<file path="src/rtl/glitch_filter_pkg.sv">
`default_nettype none
// ============================================================================
// Module   : glitch_filter_pkg
// Brief    : Shared types and helpers for the glitch filter / synchroniser.
// Revision : 1.0 - initial release
// ============================================================================
package glitch_filter_pkg;

    // Filter state: stable low, checking a rise, stable high, checking a fall.
    typedef enum logic [1:0] {
        LOW      = 2'd0,
        CHK_HIGH = 2'd1,
        HIGH     = 2'd2,
        CHK_LOW  = 2'd3
    } filt_state_t;

    // Stability counter width, wide enough to hold the value 'stable'.
    function automatic int cnt_width(input int stable);
        return $clog2(stable + 1);
    endfunction

endpackage
`default_nettype wire

</file>
<file path="src/rtl/glitch_filter_sync_if.sv">
`default_nettype none
// ============================================================================
// Module   : glitch_filter_sync_if
// Brief    : Signal bundle between the delay-stage output, the glitch filter
//            and its downstream consumer. glitch_cnt is present only when
//            GLITCH_COUNT_EN is defined.
// Revision : 1.0 - initial release
// ============================================================================
interface glitch_filter_sync_if #(
    parameter int GCNT_W = 8
) ();

    logic              async_in;
    logic              filt_out;
    logic              rise_pulse;
    logic              fall_pulse;
`ifdef GLITCH_COUNT_EN
    logic [GCNT_W-1:0] glitch_cnt;
`endif

    // A zero-width glitch counter is meaningless.
    if (GCNT_W < 1) begin : g_bad_gcnt_w
        $error("glitch_filter_sync_if: GCNT_W must be >= 1");
    end

    // Source/consumer side: drives the raw level, observes the filter.
    modport master (
        output async_in,
        input  filt_out,
        input  rise_pulse,
        input  fall_pulse
`ifdef GLITCH_COUNT_EN
        , input glitch_cnt
`endif
    );

    // Filter side.
    modport slave (
        input  async_in,
        output filt_out,
        output rise_pulse,
        output fall_pulse
`ifdef GLITCH_COUNT_EN
        , output glitch_cnt
`endif
    );

endinterface
`default_nettype wire

</file>
<file path="src/rtl/glitch_filter_sync_chain.sv">
`default_nettype none
// ============================================================================
// Module   : sync_chain
// Brief    : Generic single-bit multi-flop synchroniser, reset to 0.
// Revision : 1.0 - initial release
// ============================================================================
module sync_chain #(
    parameter int STAGES = 2
) (
    input  wire logic clk,
    input  wire logic rst_n,
    input  wire logic async_in,
    output logic      s_in
);

    // Fewer than two flops gives no metastability settling time.
    if (STAGES < 2) begin : g_bad_stages
        $error("sync_chain: STAGES must be >= 2");
    end

    logic [STAGES-1:0] r_sync;

    // Shift the raw level through the chain; MSB is the synchronised output.
    always_ff @(posedge clk or negedge rst_n) begin
        if (!rst_n) begin
            r_sync <= '0;
        end else begin
            r_sync <= {r_sync[STAGES-2:0], async_in};
        end
    end

    assign s_in = r_sync[STAGES-1];

endmodule
`default_nettype wire

</file>
<file path="src/rtl/glitch_filter_sync.sv">
`default_nettype none
// ============================================================================
// Module   : glitch_filter_sync
// Brief    : Synchronises an asynchronous, possibly glitchy level into clk,
//            accepts a new level only after STABLE_CYCLES stable synced
//            cycles, and emits a clean level plus rise/fall strobes.
//            Optional macro GLITCH_COUNT_EN adds a saturating counter of
//            rejected transitions (bus.glitch_cnt).
// Revision : 1.0 - initial release
// ============================================================================
module glitch_filter_sync
    import glitch_filter_pkg::*;
#(
    parameter int SYNC_STAGES   = 2,
    parameter int STABLE_CYCLES = 4,
    parameter int GCNT_W        = 8
) (
    input  wire logic            clk,
    input  wire logic            rst_n,
    glitch_filter_sync_if.slave  bus
);

    localparam int                 c_CNT_W   = cnt_width(STABLE_CYCLES);
    localparam logic [c_CNT_W-1:0] c_CNT_ONE = c_CNT_W'(1);
    localparam logic [c_CNT_W-1:0] c_CNT_MAX = c_CNT_W'(STABLE_CYCLES);

    if (STABLE_CYCLES < 1) begin : g_bad_stable
        $error("glitch_filter_sync: STABLE_CYCLES must be >= 1");
    end
    if (GCNT_W < 1) begin : g_bad_gcnt_w
        $error("glitch_filter_sync: GCNT_W must be >= 1");
    end

    logic               w_s_in;
    filt_state_t        r_state;
    filt_state_t        w_state_nxt;
    logic [c_CNT_W-1:0] r_cnt;
    logic [c_CNT_W-1:0] w_cnt_nxt;
    logic               w_filt_nxt;
    logic               r_filt;
    logic               r_rise;
    logic               r_fall;

    sync_chain #(
        .STAGES (SYNC_STAGES)
    ) u_sync (
        .clk      (clk),
        .rst_n    (rst_n),
        .async_in (bus.async_in),
        .s_in     (w_s_in)
    );

    // State and stability-counter registers.
    always_ff @(posedge clk or negedge rst_n) begin
        if (!rst_n) begin
            r_state <= LOW;
            r_cnt   <= '0;
        end else begin
            r_state <= w_state_nxt;
            r_cnt   <= w_cnt_nxt;
        end
    end

    // Next state: a reversion of s_in always wins over count completion.
    always_comb begin
        w_state_nxt = r_state;
        w_cnt_nxt   = r_cnt;
        case (r_state)
            LOW: begin
                if (w_s_in) begin
                    w_state_nxt = CHK_HIGH;
                    w_cnt_nxt   = c_CNT_ONE;
                end
            end
            CHK_HIGH: begin
                if (!w_s_in) begin
                    w_state_nxt = LOW;
                    w_cnt_nxt   = '0;
                end else if (r_cnt == c_CNT_MAX) begin
                    w_state_nxt = HIGH;
                    w_cnt_nxt   = '0;
                end else begin
                    w_cnt_nxt   = r_cnt + c_CNT_ONE;
                end
            end
            HIGH: begin
                if (!w_s_in) begin
                    w_state_nxt = CHK_LOW;
                    w_cnt_nxt   = c_CNT_ONE;
                end
            end
            CHK_LOW: begin
                if (w_s_in) begin
                    w_state_nxt = HIGH;
                    w_cnt_nxt   = '0;
                end else if (r_cnt == c_CNT_MAX) begin
                    w_state_nxt = LOW;
                    w_cnt_nxt   = '0;
                end else begin
                    w_cnt_nxt   = r_cnt + c_CNT_ONE;
                end
            end
            default: begin
                w_state_nxt = LOW;
                w_cnt_nxt   = '0;
            end
        endcase
    end

    // The filtered level holds its old value while a new one is being checked.
    assign w_filt_nxt = (w_state_nxt == HIGH) || (w_state_nxt == CHK_LOW);

    // Output level and strobes, all timed to the edge the level changes on.
    always_ff @(posedge clk or negedge rst_n) begin
        if (!rst_n) begin
            r_filt <= 1'b0;
            r_rise <= 1'b0;
            r_fall <= 1'b0;
        end else begin
            r_filt <= w_filt_nxt;
            r_rise <= w_filt_nxt & ~r_filt;
            r_fall <= ~w_filt_nxt & r_filt;
        end
    end

    assign bus.filt_out   = r_filt;
    assign bus.rise_pulse = r_rise;
    assign bus.fall_pulse = r_fall;

`ifdef GLITCH_COUNT_EN
    logic              w_abort;
    logic [GCNT_W-1:0] r_gcnt;

    // A check aborts when s_in returns to the level of the origin state.
    assign w_abort = ((r_state == CHK_HIGH) && !w_s_in) ||
                     ((r_state == CHK_LOW)  &&  w_s_in);

    // Saturating count of rejected transitions; cleared only by reset.
    always_ff @(posedge clk or negedge rst_n) begin
        if (!rst_n) begin
            r_gcnt <= '0;
        end else if (w_abort && (r_gcnt != {GCNT_W{1'b1}})) begin
            r_gcnt <= r_gcnt + GCNT_W'(1);
        end
    end

    assign bus.glitch_cnt = r_gcnt;
`endif

endmodule
`default_nettype wire

</file>
<file path="src/flat_wrapper.sv">
// flat-port wrapper written by rule: the top's interface ports become plain ports
module glitch_filter_sync_flat import glitch_filter_pkg::*;
#(
    parameter int SYNC_STAGES   = 2,
    parameter int STABLE_CYCLES = 4,
    parameter int GCNT_W        = 8
)
  (clk, rst_n, bus_async_in, bus_filt_out, bus_rise_pulse, bus_fall_pulse);
  glitch_filter_sync_if #(.GCNT_W(GCNT_W)) bus_i ();
  input  wire logic clk;
  input  wire logic rst_n;
  input wire logic [$bits(bus_i.async_in)-1:0] bus_async_in;
  output wire logic [$bits(bus_i.filt_out)-1:0] bus_filt_out;
  output wire logic [$bits(bus_i.rise_pulse)-1:0] bus_rise_pulse;
  output wire logic [$bits(bus_i.fall_pulse)-1:0] bus_fall_pulse;
  assign bus_i.async_in = bus_async_in;
  assign bus_filt_out = bus_i.filt_out;
  assign bus_rise_pulse = bus_i.rise_pulse;
  assign bus_fall_pulse = bus_i.fall_pulse;
  glitch_filter_sync #(.SYNC_STAGES(SYNC_STAGES), .STABLE_CYCLES(STABLE_CYCLES), .GCNT_W(GCNT_W)) u_core (.clk(clk), .rst_n(rst_n), .bus(bus_i));
endmodule
</file>
<file path="config.mk">
export PLATFORM = asap7
export DESIGN_NAME = glitch_filter_sync_flat
export DESIGN_NICKNAME = d
export VERILOG_FILES = /design/src/rtl/glitch_filter_pkg.sv /design/src/rtl/glitch_filter_sync_if.sv /design/src/rtl/glitch_filter_sync_chain.sv /design/src/rtl/glitch_filter_sync.sv /design/src/flat_wrapper.sv
export SDC_FILE = /design/constraint.sdc
export NUM_CORES = 1
export LEC_CHECK = 0
export ABC_AREA = 1
export BUFFER_PORTS_ARGS = -buffer_cell BUFx4_ASAP7_75t_R
export CORE_AREA = 1.2 1.2 5.3 5.5
export CORNER = BC
export DETAILED_ROUTE_END_ITERATION = 8
export DIE_AREA = 0 0 6.5 6.7
export SETUP_SLACK_MARGIN = 20.0
export SLEW_MARGIN = 30
export SYNTH_ARGS = -nofsm -noshare
export SYNTH_HDL_FRONTEND = slang
export SYNTH_SLANG_ARGS = --single-unit
</file>
<file path="constraint.sdc">
# times in ps, capacitances in fF
create_clock -name clk -period 170 [get_ports clk]
set_input_delay 0 -clock clk [delete_from_list [all_inputs] [get_ports clk]]
set_output_delay 0 -clock clk [all_outputs]
set_load 2 [all_outputs]
</file>
==> flow_metrics.tcl, run 1 <==
set metrics [dict create \
    io_pins 6 \
    grt_pass1_vias 409 \
    htree_num_levels 1 \
    clockBufferDepth 2 \
    wl_per_cell_um 0.946 \
    finalMaxSlewViolations 0 \
    ys_types 21 \
    first_pass_iters 1 \
    ys_ff_latch 9 \
    utilization_pct 54.9 \
    drv_cap 0 \
    tightest_slew_ps 50.7 \
    rows 15 \
    placed_cells 82 \
    die_h_um 6.70 \
    postSynthCellCount 40 \
    yosys-top-cells-area "DFFASRHQNx1, INVx1, XOR2x2, NAND2x1, OAI21x1" \
    ys.flop_type "DFFASRHQNx1" \
    power_uw 284 \
    grt_pass1_wl_um 170 \
    fp.coreArea_sq_um 16.4 \
    clk_latency_ps 28 \
    cp_max_fo 5 \
    crit_path_start_kind "flip-flop" \
    routed_wl_um 87 \
    vias_per_cell 4.34 \
    slew_headroom_pct 84.2 \
    power_density_mw_per_mm2 31600 \
    min_period_ps 132 \
    cts_buffers 3 \
    hold_buffers 6 \
    clk_pin_slew_ps 14 \
    status "completed" \
    final_cells 92 \
    timing.rr.start "u_core.r_cnt[0]$_DFFE_PN0P_" \
    die_area_sq_um 43.6 \
    avgSynthCellArea_sq_um 0.167 \
    cp.arrival_ps 149 \
    ctsRootBufferMaster "BUFx2" \
    hold_class "in2async" \
    cp-startpoint "u_core.r_cnt[0]$_DFFE_PN0P_" \
    ys_top_cells_by_count "DFFASRHQNx1, INVx1, NAND2x1" \
    grt_setup_unrepaired "false" \
    io_buffers 5 \
    leakagePower_uw 0.00403 \
    area.growth.synth_to_final_pct 34.6 \
    irDropWorstVdd_mv 7.28 \
    place_congestion 0.480 \
    routed-wl-m3_um 41 \
    synth_area_sq_um 6.69 \
    grt_overflow 0 \
    synth_top_cell_area_share_pct 51.0 \
    dieWidth_um 6.50 \
    nNetsFinal 66 \
    setup_viol 0 \
    drive_above_1_share_pct 40.3 \
    drcViolationCount 0 \
    synth_top_area_cell "DFFASRHQNx1" \
    yosysSeqAreaShare_pct 51.0 \
    grt_max_degree 10 \
    antenna_cells 0 \
    post-cts-setup-buffer-count 0 \
    dr_wl_m4_um 9 \
    async_reset_ff_share_pct 100 \
    start_util_pct 40.8 \
    max_freq_ghz 7.55 \
    tns_ps 0 \
    wl_m2_um 31 \
    grt_usage_pct 3.27 \
    cts_tree "done" \
    period_share_pct 77.9 \
    worst-setup-path-type "reg2reg" \
    cts_resized 0 \
    yosysWarnings 1 \
    place_hpwl_um 66.9 \
    setup.worst_path.end_class "flip-flop" \
    ant_nets 0 \
    yosysMostFrequentCell "DFFASRHQNx1" \
    cts.sinks 9 \
    fill_cells 100 \
    drt-initial-drc-count 0 \
    fin_skew_ps 1.95 \
    via_count 399 \
    hold_violations 0 \
    crit_required_ps 187 \
]
==> sequential cells by signal (all words and copies together) (netlist names) <==
name and cells:
u_core.bus.fall_pulse 1, u_core.bus.filt_out 1, u_core.bus.rise_pulse 1, u_core.r_cnt 3, u_core.r_state 1, u_core.u_sync.r_sync 2
==> routing by layer <==
| layer | share of wire (%) | GRT usage, % |
|---|---|---|
| M2 | 36 | 6.13 |
| M3 | 47 | 6.25 |
| M4 | 10 | 1.75 |
| M5 | 4.6 | 2.06 |
| M6 | 0 | 0 |
| M7 | 0 | 0 |
==> per-stage QoR <==
stage	setup WS [ps]	area, sq um	hold slack, ps
3_5_place_dp	39.4	8.28	6.31
6_report	37.6	9.01	7.63
5_1_grt	33.3	9.01	8.33
4_1_cts	37.9	9.01	8.36
3_3_place_gp	39.1	8.28	6.32
2_1_floorplan	43.9	7.04	-16.9
==> power by group <==
group / internal, uW / switching, uW
sequential: 86.7 / 34.2
clock: 31.1 / 27.3
combinational: 53.5 / 51.6
total: 171 / 113
==> layout by cell type, fill, tap and decap left out, drive strengths merged <==
cell type   n
AND3        2
DFFASRHQN   9
OAI22       1
AOI21       1
TIEHI       9
OAI21       2
BUF        15
INV         9
NOR2        2
NOR3        1
XOR2        2
AND2        2
NAND3       1
AOI211      1
NAND2       4
XNOR2       1
==> worst paths after layout <==
check	endpoint	slack (ps)	cells after the start
max in group asynchronous	u_core.u_sync.r_sync[1]$_DFF_PN0_	150	4
min in group clk	u_core.u_sync.r_sync[0]$_DFF_PN0_	12	4
worst max register to register	u_core.bus.rise_pulse$_DFF_PN0_	38	4
worst max-delay path	u_core.bus.rise_pulse$_DFF_PN0_	38	4
worst min-delay path	u_core.bus.rise_pulse$_DFF_PN0_	8	4
worst min register to register	u_core.u_sync.r_sync[1]$_DFF_PN0_	32	1
==> layout make-up <==
cell class / count / area (sq um) / share of cell area, %
inverter: 9 / 0.437 / 4.85
timing repair buffer: 11 / 0.948 / 10.5
tap: 30 / 0.875 / 9.71
tie: 9 / 0.394 / 4.37
multi-input combinational: 20 / 2.65 / 29.4
sequential: 9 / 3.41 / 37.9
clock buffer: 4 / 0.292 / 3.24
==> critical path, stage by stage (launching register included) <==
cell	delay (ps)
DFFASRHQNx1	59
AND2x4	22
NAND2x2	10
INVx4	8
AND3x2	19
==> cell families (layout without fill, tap and decap cells) <==
family / after synthesis / count (layout) / share of synthesized area (%)
simple gates: 12 / 12 / 22.4
xor+xnor: 3 / 3 / 7.19
compound gates: 5 / 5 / 10.0
other cells: 1 / 9 / 0.654
buf+inv: 10 / 24 / 8.71
flops: 9 / 9 / 51.0
Note: power is estimated with default switching activity, not from simulation.
==> run 2: changes to the inputs <==
==> constraint.sdc (replaced) <==
# times in ps, capacitances in fF
create_clock -name clk -period 120 [get_ports clk]
set_input_delay 0 -clock clk [delete_from_list [all_inputs] [get_ports clk]]
set_output_delay 0 -clock clk [all_outputs]
set_load 2 [all_outputs]
==> run 2 against run 1 <==
Net effect: the run now ends with negative setup slack unresolved; power increased by 72%; final cell count increased by 12%; die area unchanged; core utilization increased by 6.7 points; largest cell class unchanged.
==> flow_metrics.tcl, run 2 (synthesis results as in run 1) <==
set metrics [dict create \
    hold_violations 0 \
    min_period_ps 121 \
    ant_nets 0 \
    clk_latency_ps 29 \
    finalMaxSlewViolations 0 \
    io_buffers 5 \
    design_area_sq_um 10.1 \
    period_share_pct 101 \
    worst-setup-path-type "reg2reg" \
    drt-initial-drc-count 0 \
    cts.sinks 9 \
    slew_headroom_pct 88.5 \
    clockBufferDepth 2 \
    start_util_pct 40.8 \
    wl_per_cell_um 1.03 \
    antenna_cells 0 \
    die_area_sq_um 43.6 \
    rows 15 \
    place_hpwl_um 78.8 \
    ctsRootBufferMaster "BUFx2" \
    tightest_slew_ps 36.9 \
    routed-wl-m3_um 55 \
    crit_required_ps 136 \
    htree_num_levels 1 \
    grt_overflow 0 \
    cts_tree "done" \
    drive_above_1_share_pct 53.4 \
    pwr-share-clk_pct 17.3 \
    cp.arrival_ps 138 \
    cp_max_fo 4 \
    final_common_cell "BUFx3" \
    largest_reg_flops 3 \
    max_freq_ghz 8.25 \
    grt_max_degree 10 \
    placed_cells 89 \
    setup_viol 2 \
    grt_setup_unrepaired "true" \
    leakagePower_uw 0.00515 \
    top_regs "u_core.r_cnt: 3 flops, u_core.u_sync.r_sync: 2 flops" \
    grt_usage_pct 3.65 \
    mostFrequentLayoutCells "BUFx3, BUFx2, DFFASRHQNx1, TIEHIx1, INVx1" \
    drv_cap 0 \
    setup.worst_path.end_class "flip-flop" \
    hold_class "in2async" \
    dieWidth_um 6.50 \
    grt_pass1_wl_um 186 \
    die_h_um 6.70 \
    comb_power_share_pct 50.8 \
    grt_pass1_vias 427 \
    crit_path_start_kind "flip-flop" \
    cts_buffers 3 \
    place_congestion 0.457 \
    wl_m2_um 40 \
    via_count 429 \
    routed_wl_um 106 \
    fp.coreArea_sq_um 16.4 \
    final_cells 103 \
    drcViolationCount 0 \
    dr_wl_m4_um 6 \
    largest_register "u_core.r_cnt" \
    dpl-instance-area_sq_um 8.95 \
    p_seq_share_pct 31.8 \
    fin_ws_ps -1.27 \
    fin_hold_ws_ps 7.64 \
    io_pins 6 \
    irDropWorstVdd_mv 11.4 \
    vias_per_cell 4.17 \
    status "finished, violations left" \
    clk_pin_slew_ps 14 \
    first_pass_iters 1 \
    area.growth.synth_to_final_pct 51.0 \
    p_int_uw 305 \
    pre_cts_slack_ps 1.92 \
    violations "negative setup slack" \
    nNetsFinal 77 \
    switching_share_pct 37.7 \
    switching_power_uw 184 \
    fin_skew_ps 1.79 \
    power_density_mw_per_mm2 48400 \
]
run 2: cell count changes in the layout (fill, tap and decap cells not counted):
cell,delta
BUFx3,+11
BUFx4,-1
BUFx6f,+1
INVx1,-2
NAND2x1,-1
NAND2x2,+1
INVx2,+2
run 2: area by class of cell:
cell class	instances	area, sq um
fill	92	6.30
sequential	9	3.41
multi-input combinational	20	2.71
timing repair buffer	22	1.95
tap	30	0.875
inverter	9	0.467
tie	9	0.394
clock buffer	4	0.292
run 2: worst max-delay path, stage by stage (launching register included):
cell and delay (ps):
DFFASRHQNx1 51, AND2x4 20, NAND2x2 10, INVx4 8, AND3x2 19
run 2: layer usage:
metal,global-route usage (%),vias to the layer above,share of wire (%)
M2,6.67,230,38
M5,2.06,0,3.8
M1,-,176,-
M3,7.39,15,52
M6,0,0,0
M7,0,-,0
M4,1.84,8,5.7
run 2: path summary, 6_finish.rpt:
check	startpoint	end	slack [ps]	cells after the start
hold / removal	rst_n	u_core.r_state[0]$_DFF_PN0_	8	4
hold reg to reg	u_core.u_sync.r_sync[0]$_DFF_PN0_	u_core.u_sync.r_sync[1]$_DFF_PN0_	34	1
min in group clk	bus_async_in	u_core.u_sync.r_sync[0]$_DFF_PN0_	11	4
max in group asynchronous	rst_n	u_core.bus.fall_pulse$_DFF_PN0_	100	4
setup reg to reg	u_core.r_cnt[0]$_DFFE_PN0P_	u_core.bus.rise_pulse$_DFF_PN0_	-1	4
setup / recovery	u_core.r_cnt[0]$_DFFE_PN0P_	u_core.bus.rise_pulse$_DFF_PN0_	-1	4
run 2: timing repair:
item | CTS | global route
hold buffers | 6 | 0
hold endpoints to repair | 10 | 0
pin swaps | 2 | 1
resized for setup | 3 | 1
gates cloned | 0 | 0
setup buffers | 1 | 3
setup endpoints to repair | 8 | 8
run 2: power by group through the flow:
stage	Clock [uW]	Sequential (uW)	Combinational [uW]
global route	91.2	158	261
global placement	0	156	224
detailed placement	0	157	223
finish	84.8	156	249
CTS	86.0	156	231
floorplan	0	156	163
run 2: metrics by stage:
step	TNS, ps	util, %	power [uW]
final	-1.43	61.6	489
after CTS	-0.589	59.9	473
after detailed placement	0	54.6	380
after global placement	0	54.6	380
after global routing	-11.0	61.6	510
after floorplan	-10.8	-	320
==> run 3: changes to the inputs <==
--- a/config.mk
+++ b/config.mk
@@ -11,6 +11,7 @@
 export CORNER = BC
 export DETAILED_ROUTE_END_ITERATION = 8
 export DIE_AREA = 0 0 6.5 6.7
+export MAX_ROUTING_LAYER = M5
 export SETUP_SLACK_MARGIN = 20.0
 export SLEW_MARGIN = 30
 export SYNTH_ARGS = -nofsm -noshare
==> run 3 against run 2 <==
Net effect: the run still ends with negative setup slack unresolved; sequential share of layout area unchanged; worst hold slack improved by 0.24 ps; non-clock buffer count is the same; flip-flop and latch count is the same; clock skew shrank 0.21 ps; critical path depth down 1; power increased by 0.13%; global-route usage up 1.1 points; fmax is 0.80% higher; design area stayed put; clock power about the same; first-iteration DRC count unchanged.
==> flow_metrics.tcl, run 3 (synthesis results as in run 1) <==
set metrics [dict create \
    wl_per_cell_um 1.01 \
    grt_setup_unrepaired "true" \
    tns_ps -0.481 \
    status "finished, violations left" \
    switching_power_uw 184 \
    io_pins 6 \
    setup_viol 2 \
    via_count 420 \
    fp.coreArea_sq_um 16.4 \
    period_share_pct 100 \
    irDropWorstVdd_mv 11.4 \
    place_congestion 0.450 \
    hold_violations 0 \
    dieWidth_um 6.50 \
    area.growth.synth_to_final_pct 51.0 \
    worst-setup-path-type "reg2reg" \
    pwr-share-clk_pct 17.3 \
    vias_per_cell 4.08 \
    first_pass_iters 1 \
    fin_skew_ps 1.58 \
    die_area_sq_um 43.6 \
    start_util_pct 40.8 \
    drt-initial-drc-count 0 \
    p_seq_share_pct 31.7 \
    tightest_slew_ps 36.9 \
    grt_pass1_wl_um 186 \
    setup.worst_path.end_class "flip-flop" \
    mostFrequentLayoutCells "BUFx3, BUFx2, DFFASRHQNx1, TIEHIx1, INVx1" \
    violations "negative setup slack" \
    cp_max_fo 4 \
    ctsRootBufferMaster "BUFx2" \
    top_regs "u_core.r_cnt: 3 flops, u_core.u_sync.r_sync: 2 flops" \
    grt_usage_pct 4.72 \
    ant_nets 0 \
    utilization_pct 61.6 \
    grt_overflow 0 \
    min_period_ps 120 \
    p_int_uw 306 \
    crit_required_ps 135 \
    finalMaxSlewViolations 0 \
    fin_ws_ps -0.302 \
    largest_register "u_core.r_cnt" \
    drive_above_1_share_pct 53.4 \
    seq_area_sq_um 3.41 \
    io_buffers 5 \
    max_freq_ghz 8.31 \
    htree_num_levels 1 \
    drv_cap 0 \
    cp.arrival_ps 135 \
    leakagePower_uw 0.00515 \
    largest_reg_flops 3 \
    antenna_cells 0 \
    power_density_mw_per_mm2 48500 \
    slew_headroom_pct 88.5 \
    die_h_um 6.70 \
    place_hpwl_um 78.8 \
    clockBufferDepth 2 \
    switching_share_pct 37.6 \
    grt_pass1_vias 429 \
    multi_input_area_sq_um 2.71 \
    cts_tree "done" \
    comb_power_share_pct 51.0 \
    fin_hold_ws_ps 7.88 \
    hold_class "in2async" \
    clk_pin_slew_ps 14 \
    cts_buffers 3 \
    cts.sinks 9 \
    clk_latency_ps 29 \
    nNetsFinal 77 \
    routed_wl_um 104 \
    grt_max_degree 10 \
    final_common_cell "BUFx3" \
    crit_path_start_kind "flip-flop" \
    drcViolationCount 0 \
    rows 15 \
    fill_cells 92 \
]
[run 3: cell counts in the layout (fill, tap and decap cells not counted)]
No cell type changed its count.
[run 3: power groups by stage]
stage	clock (uW)	combinational [uW]	sequential, uW
5_1_grt	90.1	262	158
2_1_floorplan	0	163	156
6_report	84.8	250	155
4_1_cts	86.0	231	156
3_3_place_gp	0	224	156
3_5_place_dp	0	223	157
[run 3: metrics by stage]
step	setup WS (ps)	area [sq um]	std cells	power [uW]
final	-0.302	10.1	103	490
after global routing	-3.44	10.1	103	510
after CTS	-0.627	9.83	100	473
after detailed placement	1.88	8.95	89	380
after global placement	2.96	8.95	89	380
after floorplan	-3.24	7.10	48	320
[run 3: worst max-delay path, cell delays in order (launching register included)]
cell	delay, ps
DFFASRHQNx1	54
XOR2x2	33
NAND2x2	8
OAI22x1	11
[run 3: worst paths after layout]
check	start	to	slack, ps	cells past startpoint
min in group clk	bus_async_in	u_core.u_sync.r_sync[0]$_DFF_PN0_	11	4
min reg2reg	u_core.u_sync.r_sync[0]$_DFF_PN0_	u_core.u_sync.r_sync[1]$_DFF_PN0_	34	1
max	u_core.bus.filt_out$_DFF_PN0_	u_core.r_cnt[1]$_DFFE_PN0P_	-0.3	3
max reg2reg	u_core.bus.filt_out$_DFF_PN0_	u_core.r_cnt[1]$_DFFE_PN0P_	-0.3	3
max in group asynchronous	rst_n	u_core.bus.fall_pulse$_DFF_PN0_	101	4
min	rst_n	u_core.r_state[0]$_DFF_PN0_	8	4
[run 3: per-layer routing]
metal / global-route usage [%] / vias up / routed length [um]
M7: - / - / 0
M6: - / 0 / 0
M5: 2.16 / 0 / 4
M4: 1.75 / 8 / 4
M3: 7.32 / 11 / 55
M2: 6.58 / 225 / 40
M1: - / 176 / -
[run 3: cell type report]
class	instances	share of cell area (%)
tie cells	9	3.90
inverters	9	4.62
multi-input cells	20	26.8
clock buffers	4	2.89
well taps	30	8.66
repair buffers	22	19.3
flip-flops and latches	9	33.8
[run 3: repair_timing]
action	in CTS	in global routing
setup buffers	1	3
hold buffers	6	0
resized for setup	3	1
endpoints found under the hold margin	10	0
pin swaps	2	3
endpoints found under the setup margin	8	8
